The PDK used here is ASAP7 with modified .lib files: the timing, capacitance and power values were changed, while the .lef, .gds and wire RC files are unchanged. All results below are for the modified .lib, and differ from what the original PDK gives.

--- config.mk ---
export PLATFORM = asap7
export DESIGN_NAME = demux1to4_16
export DESIGN_NICKNAME = d
export VERILOG_FILES = /design/src/rtl/demux1to4_16_pkg.sv /design/src/rtl/demux1to4_16_slot.sv /design/src/rtl/demux1to4_16.sv
export SDC_FILE = /design/constraint.sdc
export NUM_CORES = 1
export LEC_CHECK = 0
export BC_NLDM_LIB_FILES = /design/modified/asap7sc7p5t_AO_RVT_FF_nldm_211120.lib /design/modified/asap7sc7p5t_INVBUF_RVT_FF_nldm_220122.lib /design/modified/asap7sc7p5t_OA_RVT_FF_nldm_211120.lib /design/modified/asap7sc7p5t_SIMPLE_RVT_FF_nldm_211120.lib /design/modified/asap7sc7p5t_SEQ_RVT_FF_nldm_220123.lib
export BUFFER_PORTS_ARGS = -buffer_cell BUFx3_ASAP7_75t_R
export CAP_MARGIN = 40
export CORE_ASPECT_RATIO = 0.7
export CORE_UTILIZATION = 45
export CORNER = BC
export DETAILED_ROUTE_END_ITERATION = 16
export PLACE_DENSITY = 0.7
export RECOVER_POWER = 100
export SYNTH_ARGS = -nofsm -noshare
export SYNTH_HDL_FRONTEND = slang
export SYNTH_HIERARCHICAL = 1
export SYNTH_MINIMUM_KEEP_SIZE = 0
export SYNTH_SLANG_ARGS = --single-unit
--- constraint.sdc ---
# times in ps, capacitances in fF
create_clock -name clk -period 220 [get_ports clk]
set_clock_uncertainty 10 [all_clocks]
set_input_delay 44 -clock clk [delete_from_list [all_inputs] [get_ports clk]]
set_output_delay 44 -clock clk [all_outputs]
set_load 2 [all_outputs]
--- src/rtl/demux1to4_16_pkg.sv ---
// demux1to4_16_pkg: shared channel indices and widths for the 1-to-4 demux
package demux1to4_16_pkg;
    localparam int CH_A          = 0;
    localparam int CH_B          = 1;
    localparam int CH_C          = 2;
    localparam int CH_D          = 3;
    localparam int N_CH          = 4;
    localparam int BUS_WIDTH_DEF = 16;
    localparam int CNT_W         = 8;
endpackage

--- src/rtl/demux1to4_16_slot.sv ---
// demux_slot: one output channel -- holding register, valid flag and delivery counter
module demux_slot
    import demux1to4_16_pkg::*;
#(
    parameter int W = BUS_WIDTH_DEF
) (
    input  logic             clk,
    input  logic             rst_n,
    input  logic             i_load,
    input  logic [W-1:0]     i_din,
    input  logic             i_ready,
    output logic             o_valid,
    output logic [W-1:0]     o_data,
    output logic [CNT_W-1:0] o_cnt
);
    logic             r_valid;
    logic [W-1:0]     r_data;
    logic [CNT_W-1:0] r_cnt;

    // load on accept, drop valid on delivery unless refilled, count deliveries (wrapping)
    always_ff @(posedge clk or negedge rst_n) begin
        if (!rst_n) begin
            r_valid <= 1'b0;
            r_data  <= '0;
            r_cnt   <= '0;
        end else begin
            if (i_load) r_data <= i_din;
            r_valid <= i_load | (r_valid & ~i_ready);
            if (r_valid & i_ready) r_cnt <= r_cnt + 1'b1;
        end
    end

    assign o_valid = r_valid;
    assign o_data  = r_data;
    assign o_cnt   = r_cnt;
endmodule

--- src/rtl/demux1to4_16.sv ---
// demux1to4_16: routes a valid/ready input word to one of four registered output channels
module demux1to4_16
    import demux1to4_16_pkg::*;
#(
    parameter int bus_width = BUS_WIDTH_DEF
) (
    input  logic                 clk,
    input  logic                 rst_n,
    input  logic                 in_valid,
    output logic                 in_ready,
    input  logic [1:0]           sel,
    input  logic [bus_width-1:0] din,
    output logic [N_CH-1:0]      out_valid,
    input  logic [N_CH-1:0]      out_ready,
    output logic [bus_width-1:0] dout_a,
    output logic [bus_width-1:0] dout_b,
    output logic [bus_width-1:0] dout_c,
    output logic [bus_width-1:0] dout_d,
    output logic [CNT_W-1:0]     cnt_a,
    output logic [CNT_W-1:0]     cnt_b,
    output logic [CNT_W-1:0]     cnt_c,
    output logic [CNT_W-1:0]     cnt_d
);
    logic [N_CH-1:0]      w_load;
    logic [bus_width-1:0] w_dout [N_CH];
    logic [CNT_W-1:0]     w_cnt  [N_CH];

    // the addressed slot can take a word if empty or emptying this cycle
    assign in_ready = ~out_valid[sel] | out_ready[sel];
    assign w_load   = (in_valid && in_ready) ? ({{(N_CH-1){1'b0}}, 1'b1} << sel) : '0;

    for (genvar i = 0; i < N_CH; i++) begin : g_slot
        demux_slot #(.W(bus_width)) u_slot (
            .clk     (clk),
            .rst_n   (rst_n),
            .i_load  (w_load[i]),
            .i_din   (din),
            .i_ready (out_ready[i]),
            .o_valid (out_valid[i]),
            .o_data  (w_dout[i]),
            .o_cnt   (w_cnt[i])
        );
    end

    assign dout_a = w_dout[CH_A];
    assign dout_b = w_dout[CH_B];
    assign dout_c = w_dout[CH_C];
    assign dout_d = w_dout[CH_D];
    assign cnt_a  = w_cnt[CH_A];
    assign cnt_b  = w_cnt[CH_B];
    assign cnt_c  = w_cnt[CH_C];
    assign cnt_d  = w_cnt[CH_D];
endmodule
--- asap7_excerpts/config.mk ---
# Excerpt of asap7/config.mk
# The design's config.mk overrides what is set with ?=.
export DONT_USE_CELLS          = *x1p*_ASAP7* *xp*_ASAP7*
export DONT_USE_CELLS          += SDF* ICG*
export PLACE_DENSITY ?= 0.60
export MIN_ROUTING_LAYER       ?= M2
export MIN_CLK_ROUTING_LAYER   ?= M4
export MAX_ROUTING_LAYER       ?= M7
--- asap7_excerpts/tech.lef ---
# Excerpt of asap7/lef/asap7_tech_1x_201209.lef
LAYER M1
  TYPE ROUTING ;
  DIRECTION VERTICAL ;
  PITCH 0.036 ;
  WIDTH 0.018 ;
END M1
LAYER M2
  TYPE ROUTING ;
  DIRECTION HORIZONTAL ;
  WIDTH 0.018 ;
  PITCH 0.045 0.036 ;
END M2
LAYER M3
  TYPE ROUTING ;
  DIRECTION VERTICAL ;
  PITCH 0.036 ;
  WIDTH 0.018 ;
END M3
LAYER M4
  TYPE ROUTING ;
  DIRECTION HORIZONTAL ;
  PITCH 0.048 ;
  WIDTH 0.024 ;
END M4
LAYER M5
  TYPE ROUTING ;
  DIRECTION VERTICAL ;
  PITCH 0.048 ;
  WIDTH 0.024 ;
END M5
LAYER M6
  TYPE ROUTING ;
  DIRECTION HORIZONTAL ;
  PITCH 0.064 ;
  WIDTH 0.032 ;
END M6
LAYER M7
  TYPE ROUTING ;
  DIRECTION VERTICAL ;
  PITCH 0.064 ;
  WIDTH 0.032 ;
  TYPE ROUTING ;
  DIRECTION VERTICAL ;
END M7
# Excerpt of asap7/lef/asap7sc7p5t_28_R_1x_220121a.lef
SITE asap7sc7p5t
  CLASS CORE ;
  SIZE 0.054 BY 0.270 ;
END asap7sc7p5t
--- asap7_excerpts/setRC.tcl ---
# Excerpt of asap7/setRC.tcl
# Resistance in kohm and capacitance in fF, per um of wire. Final timing uses extracted values instead.
set_layer_rc -layer M2 -resistance 4.62311E-02 -capacitance 1.84542E-01
set_layer_rc -layer M3 -resistance 3.63251E-02 -capacitance 1.53955E-01
set_layer_rc -layer M4 -resistance 2.03083E-02 -capacitance 1.89434E-01
set_layer_rc -layer M5 -resistance 1.93005E-02 -capacitance 1.71593E-01
set_layer_rc -layer M6 -resistance 1.18619E-02 -capacitance 1.76146E-01
set_layer_rc -layer M7 -resistance 1.25311E-02 -capacitance 1.47030E-01
set_wire_rc -signal -resistance 3.23151E-02 -capacitance 1.73323E-01
set_wire_rc -clock -resistance 5.13971E-02 -capacitance 1.44549E-01
--- asap7_excerpts/modified/cells.lib ---
/* Modified .lib (not the original ASAP7 values) */
/* An excerpt, not the whole library; the values are the modified ones that the flow read. It holds,
   for a selection of cell families, the type with the most instances after synthesis. It also
   covers part of the worst setup path after synthesis. Some of that path's arcs have their delay
   table, with only the index points near the path's slews and loads. Where several tables fit an
   arc's edges, the slowest sets its delay; tables that set no delay on this path are left out.
   Further tables are examples, with their first few index points only. All files have the units and
   conditions of the first. Other cells, attributes and tables are omitted. */
/* /design/modified/asap7sc7p5t_AO_RVT_FF_nldm_211120.lib (modified) */
library (asap7sc7p5t_AO_RVT_FF_nldm_211120) {
  delay_model : table_lookup;
  capacitive_load_unit (1,ff);
  leakage_power_unit : "1pW";
  time_unit : "1ps";
  voltage_unit : "1V";
  nom_voltage : 0.77;
  lu_table_template (delay_template_7x7_x1) {
    variable_1 : input_net_transition;
    variable_2 : total_output_net_capacitance;
  }
  power_lut_template (power_template_7x7_x1) {
    variable_1 : input_transition_time;
    variable_2 : total_output_net_capacitance;
  }
  cell (AO21x1_ASAP7_75t_R) {
    area : 0.08748;
    leakage_power () {
      value : 62.3315;
    }
    pin (Y) {
      direction : output;
      function : "(A1 * A2) + (B)";
      internal_power () {
        related_pin : "B";
        when : "(!A1 * !A2)";
        rise_power (power_template_7x7_x1) {
          index_1 ("5, 10");
          index_2 ("0.72, 1.44");
          values ( \
            "0.0971591, 0.10173", \
            "0.092494, 0.0962551" \
          );
        }
      }
    }
    pin (A1) {
      direction : input;
      capacitance : 0.607608;
    }
    pin (A2) {
      direction : input;
      capacitance : 0.62149;
    }
    pin (B) {
      direction : input;
      capacitance : 0.621774;
    }
  }
  cell (AO21x2_ASAP7_75t_R) {
    area : 0.10206;
    pin (Y) {
      direction : output;
      function : "(A1 * A2) + (B)";
      timing () {
        related_pin : "B";
        timing_sense : positive_unate;
        timing_type : combinational;
        when : "(!A1 * A2)";
        cell_fall (delay_template_7x7_x1) {
          index_1 ("5, 10");
          index_2 ("1.44, 2.88");
          values ( \
            "12.1796, 13.8435", \
            "12.9347, 14.6044" \
          );
        }
      }
    }
    pin (A1) {
      direction : input;
      capacitance : 0.607242;
    }
    pin (A2) {
      direction : input;
      capacitance : 0.622847;
    }
    pin (B) {
      direction : input;
      capacitance : 0.623095;
    }
  }
}
/* /design/modified/asap7sc7p5t_INVBUF_RVT_FF_nldm_220122.lib (modified) */
library (asap7sc7p5t_INVBUF_RVT_FF_nldm_211120) {
  lu_table_template (delay_template_7x7_x1) {
    variable_1 : input_net_transition;
    variable_2 : total_output_net_capacitance;
  }
  cell (BUFx2_ASAP7_75t_R) {
    area : 0.0729;
    leakage_power () {
      value : 73.9318;
    }
    pin (Y) {
      direction : output;
      function : "A";
      timing () {
        related_pin : "A";
        timing_sense : positive_unate;
        timing_type : combinational;
        cell_rise (delay_template_7x7_x1) {
          index_1 ("5, 10, 20");
          index_2 ("1.44, 2.88");
          values ( \
            "8.59811, 10.1477", \
            "9.63125, 11.1769", \
            "11.4622, 12.9981" \
          );
        }
      }
    }
    pin (A) {
      direction : input;
      capacitance : 0.796318;
    }
  }
  cell (INVx1_ASAP7_75t_R) {
    area : 0.04374;
    leakage_power () {
      value : 22.5052;
    }
    pin (Y) {
      direction : output;
      function : "!A";
      timing () {
        related_pin : "A";
        timing_sense : negative_unate;
        timing_type : combinational;
        cell_rise (delay_template_7x7_x1) {
          index_1 ("5, 10");
          index_2 ("0.72, 1.44");
          values ( \
            "2.72847, 3.76594", \
            "3.50493, 4.64938" \
          );
        }
      }
    }
    pin (A) {
      direction : input;
      capacitance : 0.670042;
    }
  }
}
/* /design/modified/asap7sc7p5t_OA_RVT_FF_nldm_211120.lib (modified) */
library (asap7sc7p5t_OA_RVT_FF_nldm_211120) {
  lu_table_template (delay_template_7x7_x1) {
    variable_1 : input_net_transition;
    variable_2 : total_output_net_capacitance;
  }
  cell (OA211x2_ASAP7_75t_R) {
    area : 0.11664;
    pin (Y) {
      direction : output;
      function : "(A1 * B * C) + (A2 * B * C)";
      timing () {
        related_pin : "B";
        timing_sense : positive_unate;
        timing_type : combinational;
        when : "(A1 * A2 * C)";
        cell_fall (delay_template_7x7_x1) {
          index_1 ("5, 10");
          index_2 ("1.44, 2.88");
          values ( \
            "23.7809, 26.4583", \
            "25.2537, 27.928" \
          );
        }
      }
    }
    pin (A1) {
      direction : input;
      capacitance : 0.611518;
    }
    pin (A2) {
      direction : input;
      capacitance : 0.644573;
    }
    pin (B) {
      direction : input;
      capacitance : 0.493829;
    }
    pin (C) {
      direction : input;
      capacitance : 0.505405;
    }
  }
  cell (OA21x2_ASAP7_75t_R) {
    area : 0.10206;
    leakage_power () {
      value : 120.761;
    }
    pin (Y) {
      direction : output;
      function : "(A1 * B) + (A2 * B)";
    }
    pin (A1) {
      direction : input;
      capacitance : 0.698743;
    }
    pin (A2) {
      direction : input;
      capacitance : 0.732794;
    }
    pin (B) {
      direction : input;
      capacitance : 0.719043;
    }
  }
}
/* /design/modified/asap7sc7p5t_SIMPLE_RVT_FF_nldm_211120.lib (modified) */
library (asap7sc7p5t_SIMPLE_RVT_FF_nldm_250407) {
  lu_table_template (delay_template_7x7) {
    variable_1 : input_net_transition;
    variable_2 : total_output_net_capacitance;
  }
  power_lut_template (power_template_7x7) {
    variable_1 : input_transition_time;
    variable_2 : total_output_net_capacitance;
  }
  cell (AND2x2_ASAP7_75t_R) {
    area : 0.08748;
    cell_leakage_power : 79.5089;
    leakage_power () {
      value : 79.5089;
    }
    pin (Y) {
      direction : output;
      function : "(A * B)";
      timing () {
        related_pin : "A";
        timing_sense : positive_unate;
        timing_type : combinational;
        cell_rise (delay_template_7x7) {
          index_1 ("5, 10, 20");
          index_2 ("1.44, 2.88");
          values ( \
            "8.20949, 9.6152", \
            "8.75745, 10.1618", \
            "9.73538, 11.1472" \
          );
        }
      }
      internal_power () {
        related_pin : "B";
        rise_power (power_template_7x7) {
          index_1 ("5, 10");
          index_2 ("1.44, 2.88");
          values ( \
            "0.433106, 0.447569", \
            "0.426557, 0.439198" \
          );
        }
      }
    }
    pin (A) {
      direction : input;
      capacitance : 0.554216;
    }
    pin (B) {
      direction : input;
      capacitance : 0.565471;
    }
  }
  cell (NAND2x1_ASAP7_75t_R) {
    area : 0.08748;
    cell_leakage_power : 64.2601;
    leakage_power () {
      value : 64.2601;
    }
    pin (Y) {
      direction : output;
      function : "(!A) + (!B)";
      timing () {
        related_pin : "A";
        timing_sense : negative_unate;
        timing_type : combinational;
        cell_rise (delay_template_7x7) {
          index_1 ("5, 10");
          index_2 ("0.72, 1.44, 2.88");
          values ( \
            "6.97945, 8.78148, 12.2844", \
            "8.45458, 10.2674, 13.7941" \
          );
        }
      }
    }
    pin (A) {
      direction : input;
      capacitance : 1.03582;
    }
    pin (B) {
      direction : input;
      capacitance : 1.03733;
    }
  }
  cell (OR3x1_ASAP7_75t_R) {
    area : 0.08748;
    cell_leakage_power : 76.447;
    leakage_power () {
      value : 76.447;
    }
    pin (Y) {
      direction : output;
      function : "(A) + (B) + (C)";
      timing () {
        related_pin : "C";
        timing_sense : positive_unate;
        timing_type : combinational;
        cell_fall (delay_template_7x7) {
          index_1 ("5, 10");
          index_2 ("0.72, 1.44");
          values ( \
            "12.0463, 13.6123", \
            "12.5858, 14.1511" \
          );
        }
      }
    }
    pin (A) {
      direction : input;
      capacitance : 0.830193;
    }
    pin (B) {
      direction : input;
      capacitance : 0.778747;
    }
    pin (C) {
      direction : input;
      capacitance : 0.82076;
    }
  }
  cell (TIEHIx1_ASAP7_75t_R) {
    area : 0.04374;
    cell_leakage_power : 0.847549;
    leakage_power () {
      value : 0.847549;
    }
    pin (H) {
      direction : output;
      function : "1";
    }
  }
  cell (XNOR2x1_ASAP7_75t_R) {
    area : 0.17496;
    cell_leakage_power : 85.5303;
    leakage_power () {
      value : 85.5303;
    }
    pin (Y) {
      direction : output;
      function : "(A * B) + (!A * !B)";
      timing () {
        related_pin : "A";
        timing_sense : non_unate;
        timing_type : combinational;
        cell_rise (delay_template_7x7) {
          index_1 ("5, 10");
          index_2 ("0.72, 1.44, 2.88");
          values ( \
            "6.67206, 8.45485, 11.8807", \
            "8.0834, 9.83259, 13.2557" \
          );
        }
      }
    }
    pin (A) {
      direction : input;
      capacitance : 1.9334;
    }
    pin (B) {
      direction : input;
      capacitance : 1.95413;
    }
  }
}
/* /design/modified/asap7sc7p5t_SEQ_RVT_FF_nldm_220123.lib (modified) */
library (asap7sc7p5t_SEQ_RVT_FF_nldm_220123) {
  lu_table_template (delay_template_7x7) {
    variable_1 : input_net_transition;
    variable_2 : total_output_net_capacitance;
  }
  power_lut_template (passive_power_template_7x1) {
    variable_1 : input_transition_time;
  }
  cell (DFFASRHQNx1_ASAP7_75t_R) {
    area : 0.37908;
    leakage_power () {
      value : 150.63;
    }
    pin (QN) {
      direction : output;
      function : "IQN";
      timing () {
        related_pin : "CLK";
        timing_sense : non_unate;
        timing_type : rising_edge;
        cell_rise (delay_template_7x7) {
          index_1 ("5, 10");
          index_2 ("0.72, 1.44, 2.88");
          values ( \
            "26.969, 29.5473, 33.8029", \
            "28.0751, 30.6607, 34.9184" \
          );
        }
      }
    }
    pin (CLK) {
      direction : input;
      capacitance : 0.523278;
      internal_power () {
        when : "(!D * !RESETN * !SETN * !QN)";
        rise_power (passive_power_template_7x1) {
          index_1 ("5, 10, 20");
          values ( \
            "0.204045, 0.201093, 0.198233" \
          );
        }
      }
    }
    pin (D) {
      direction : input;
      capacitance : 0.648366;
    }
    pin (RESETN) {
      direction : input;
      capacitance : 0.835025;
    }
    pin (SETN) {
      direction : input;
      capacitance : 1.21104;
    }
    ff (IQN,IQNN) {
      clear : "!SETN";
      clocked_on : "CLK";
      next_state : "!D";
      preset : "!RESETN";
    }
  }
}
The following results are with the modified .lib, not the original.
## Word-level counts from Yosys, hierarchy flattened

Index checks and enable logic that the tools add are counted.

- Bits in registers: 100
- Bits of input ports: 25
- Output and inout port bits: 101
- Word-level logic and storage cells: 42

- $add $sub $neg: 4
- $lt $le $gt $ge: 1
- Shift operators: 1
- Mux-type cells: 5
- Bitwise operators: 18
- Reductions and logical operators: 1

Operators with widths:

| kind | count |
|---|---|
| 8-bit by 1-bit adder with 8-bit output (second input constant) | 4 |
| 1-bit bitwise AND | 8 |
| 1-bit inverter | 5 |
| 1-bit bitwise OR | 5 |
| 1-bit binary-select mux with 2-bit select | 2 |
| 4-bit 2-to-1 mux | 1 |
| 1-bit by 2-bit left shift with 4-bit output (first input constant) | 1 |
| 2-bit by 3-bit < comparator with 1-bit output (second input constant) | 1 |
| 1-bit 2-to-1 mux | 2 |
| 1-bit logical AND | 1 |

## Longest topological paths before layout

- Depth after elaboration: 7
- Depth in mapped cells: 7
- Depth with buffers taken out: 7

## Cells and area by module

The synthesis kept the hierarchy.

By module, submodules not included:

| module | times used | cells each | area each (µm²) | sequential area each (µm²) |
|---|---|---|---|---|
| demux_slot | 4 | 104 | 15.746 | 9.477 |
| demux1to4_16 | 1 | 17 | 1.385 | 0.000 |

## Worst setup path before layout

Ideal clock, no wire load.

- Kind: input to output
- From: input out_ready[2]
- To: output in_ready
- Arrival time: 92.3 ps
- Required time: 166.0 ps
- Path slack: 73.7 ps
- Stages: 3
- Buffers on the path: 0
- Cell sequence: OR3x1 > OA211x2 > AO21x2

- Cells in the longest elaborated chain, start to end: 3

Ends and longest elaborated chain:

| what | RTL line | text |
|---|---|---|
| from (decl) | demux1to4_16.sv:14 | `input logic [N_CH-1:0] out_ready,` |
| 1-bit binary-select mux with 2-bit select | demux1to4_16.sv:29 | `assign in_ready = ~out_valid[sel] \| out_ready[sel];` |
| 1-bit 2-to-1 mux (not written as such) | demux1to4_16.sv:29 |  |
| 1-bit bitwise OR | demux1to4_16.sv:29 |  |
| to (decl) | demux1to4_16.sv:10 | `output logic in_ready,` |

No other way between the ends. The select of a mux whose other input is x is not followed.

## Worst setup path after layout

- From: register g_slot[2].u_slot.r_valid
- To: output in_ready

- Cells in the longest elaborated chain, start to end: 4

Ends and longest elaborated chain:

| what | RTL line | text |
|---|---|---|
| from (decl) | demux1to4_16_slot.sv:16 | `logic r_valid;` |
| from (signal assigned) | demux1to4_16_slot.sv:28 | `r_valid <= i_load \| (r_valid & ~i_ready);` |
| 1-bit binary-select mux with 2-bit select | demux1to4_16.sv:29 |  |
| 1-bit 2-to-1 mux (not written as such) | demux1to4_16.sv:29 |  |
| 1-bit inverter | demux1to4_16.sv:29 |  |
| 1-bit bitwise OR | demux1to4_16.sv:29 |  |

No other way between the ends. The select of a mux whose other input is x is not followed.

## Cells and area after synthesis, for the excerpt's cell types

Cells by type:

| cell type | count | total area (µm²) |
|---|---|---|
| INVx1 | 110 | 4.811 |
| DFFASRHQNx1 | 100 | 37.908 |
| AND2x2 | 68 | 5.949 |
| AO21x1 | 68 | 5.949 |
| XNOR2x1 | 12 | 2.100 |
| OR3x1 | 10 | 0.875 |
| BUFx2 | 8 | 0.583 |
| NAND2x1 | 6 | 0.525 |
| OA21x2 | 5 | 0.510 |
| TIEHIx1 | 4 | 0.175 |
| OA211x2 | 1 | 0.117 |
| AO21x2 | 1 | 0.102 |
| types not in the excerpt (8) | 40 | 4.768 |
| total | 433 | 64.371 |

## Worst setup path after synthesis, arc by arc

Ideal clock, no wire load.

- Kind: input to output
- Input arrival: 44.0 ps

Arc by arc:

| cell type | pins | transitions | slew at the input (ps) | load (fF) | arc delay (ps) |
|---|---|---|---|---|---|
| OR3x1 | C -> Y | fall -> fall | 0.0 | 1.09 | 12.3 |
| OA211x2 | B -> Y | fall -> fall | 6.3 | 0.62 | 22.7 |
| AO21x2 | B -> Y | fall -> fall | 8.5 | 2.00 | 13.4 |

- Arrival time: 92.3 ps
- Required time: 166.0 ps
- Path slack: 73.7 ps

The following results are with the modified .lib, not the original.
==> flow_summary.toml <==
[timing]
hold_violations = 0
period_share_pct = 87.2
totalNegativeSetupSlack_ps = 0
setup_viol = 0
report.final.slew_viol_count = 0
slew-limit-headroom_pct = 57.8
tightest_slew_ps = 135
fmax_mhz = 5210
finalCriticalPeriod_ps = 192
rsz0062_at_grt = "false"

[global_route]
gr-total-overflow = 0
grt_use_total_pct = 8.55
grt_pass1_wl_um = 2130
grt_max_degree = 51
grt_pass1_vias = 4174

[clocking]
numCtsBuffers = 9
post_cts.repair.setup_buffers = 0
postCtsHoldBufs = 0
cts_resized = 0
cts_root_buf = "BUFx4"
htreeDepth = 3
cts_max_path_buffers = 2
cts.sinks = 100
cts_tree = "done"
clkLatencyLatePin_ps = 34
path_clk_slew_ps = 16

[worst_hold_path]
min_path_type = "input port to register"

[detailed_routing]
wl_um = 1370
ant_nets = 0
viasPerCell = 6.05
wl_per_cell_um = 1.85
wl_m2_um = 533
m3_length_um = 615
drt_iter0_markers = 126
drtPass1Iterations = 3
drc = 0
via_count = 4456
wl_m4_um = 148

[floorplan]
die_y_um = 12.0
fp.dieW_um = 16.3
start_util_pct = 46.5
core_area_um2 = 139
io_pins = 126
die-area_um2 = 196
core.rowCount = 36

[run_status]
status = "finished, final reports clean"

[logic_synthesis]
synth.ff_latch_count = 100
ys.warnings.count = 36
yosysTopAreaCellShare_pct = 58.9
avgSynthCellArea_um2 = 0.149
seq_area_frac_synth_pct = 58.9
synth_top_area_cell = "DFFASRHQNx1"
synth.distinct_cells = 20
synth_cells = 433
syn_area_um2 = 64.4
synth_area_leaders = "DFFASRHQNx1, AND2x2, AO21x1"

[place]
port_buffers = 125
dp_hpwl_um = 1040
dp_cells = 721
gp_congestion = 0.567

[power]
peakVddDrop_mv = 5.48
p_per_area_nw_per_um2 = 20700
p_leak_nw = 29.4
power_mw = 1.68

[cells_and_area]
area_delta_synth_final_pct = 25.8
n_antenna_cell = 0
final_common_cell = "INVx1"
layout_common_cells = "INVx1, BUFx2, DFFASRHQNx1, TIEHIx1"
drive_gt1_share_pct = 35.2
final_cells = 736
nets = 685

[run]
maxCapViolations = 0

[setup_path]
critPathRequiredTime_ps = 166
critPathKind = "register to output pin"
critPathMaxFanout = 4
cp-end-kind = "output pin"
start_kind = "register"
arrival_ps = 138
==> worst max-delay path, stage by stage (launching register included) <==
cell,delay (ps)
DFFASRHQNx1,35
INVx1,9
INVx1,4
OR3x1,13
OA211x2,23
AO21x2,12
BUFx2,10
==> routing by layer <==
metal / share of wire, % / up-vias / global-route usage, %
M1: - / 1643 / -
M2: 39 / 2449 / 20.4
M3: 45 / 280 / 15.4
M4: 11 / 84 / 3.90
M5: 4.8 / 0 / 2.87
M6: 0 / 0 / 0
M7: 0 / - / 0
==> where the power goes <==
group | internal (mW) | switching (mW) | leakage (nW)
clock | 0.0922 | 0.230 | 0.695
combinational | 0.296 | 0.414 | 19.5
sequential | 0.514 | 0.133 | 9.14
total | 0.902 | 0.777 | 29.4
==> through the flow <==
step | instance area, um^2 | worst slack, ps | hold slack, ps | utilization (%)
2_1_floorplan | 68.6 | 73.7 | 20.5 | -
3_3_place_gp | 81.3 | 54.7 | 19.2 | 58.7
4_1_cts | 82.6 | 26.1 | 8.55 | 59.6
5_1_grt | 80.9 | 22.0 | 8.64 | 58.4
3_5_place_dp | 81.3 | 51.4 | 19.4 | 58.7
6_report | 80.9 | 28.1 | 8.89 | 58.4
==> cells in the mapped netlist (all sizes together) <==
| library cell | count |
|---|---|
| INV | 114 |
| DFFASRHQN | 100 |
| AO21 | 69 |
| AND2 | 68 |
| XNOR2 | 24 |
| OR3 | 10 |
| BUF | 8 |
| OR5 | 8 |
| NAND2 | 6 |
| OA21 | 5 |
| AND4 | 4 |
| OAI21 | 4 |
| OR2 | 4 |
| OR4 | 4 |
| TIEHI | 4 |
| OA211 | 1 |
==> flip-flops by register name (all words and copies together), names as in the netlist <==
signal,cells
g_slot.u_slot/o_valid,4
g_slot.u_slot/o_data,64
g_slot.u_slot/o_cnt,32
==> layout make-up <==
class | instances | area [um^2]
flip-flops and latches | 100 | 37.9
clock inverters | 6 | 0.321
tie cells | 100 | 4.37
clock buffers | 9 | 0.919
fillers | 809 | 57.6
repair buffers | 128 | 9.67
inverters | 114 | 5.04
well taps | 72 | 2.10
multi-input cells | 207 | 20.6
==> final timing paths <==
| check | from | end | slack, ps | cells after the start |
|---|---|---|---|---|
| min in group asynchronous | rst_n | g_slot[2].u_slot/o_cnt[7]$_DFFE_PN0P_ | 19 | 1 |
| worst max register to register | g_slot[2].u_slot/o_valid$_DFF_PN0_ | g_slot[2].u_slot/o_data[3]$_DFFE_PN0P_ | 54 | 7 |
| worst min register to register | g_slot[0].u_slot/o_cnt[7]$_DFFE_PN0P_ | g_slot[0].u_slot/o_cnt[7]$_DFFE_PN0P_ | 19 | 2 |
| max in group asynchronous | rst_n | g_slot[2].u_slot/o_data[4]$_DFFE_PN0P_ | 111 | 2 |
| worst min-delay path | out_ready[0] | g_slot[0].u_slot/o_valid$_DFF_PN0_ | 9 | 3 |
| worst max-delay path | g_slot[2].u_slot/o_valid$_DFF_PN0_ | in_ready | 28 | 6 |
==> kinds of logic after synthesis <==
| kind of cell | synth area share [%] |
|---|---|
| buffers and inverters | 8.74 |
| AND/OR/NAND/NOR | 14.7 |
| XOR/XNOR | 6.25 |
| flip-flops | 58.9 |
| other | 0.272 |
| AO/OA/AOI/OAI | 11.1 |
Note: power is estimated with default switching activity, not from simulation.
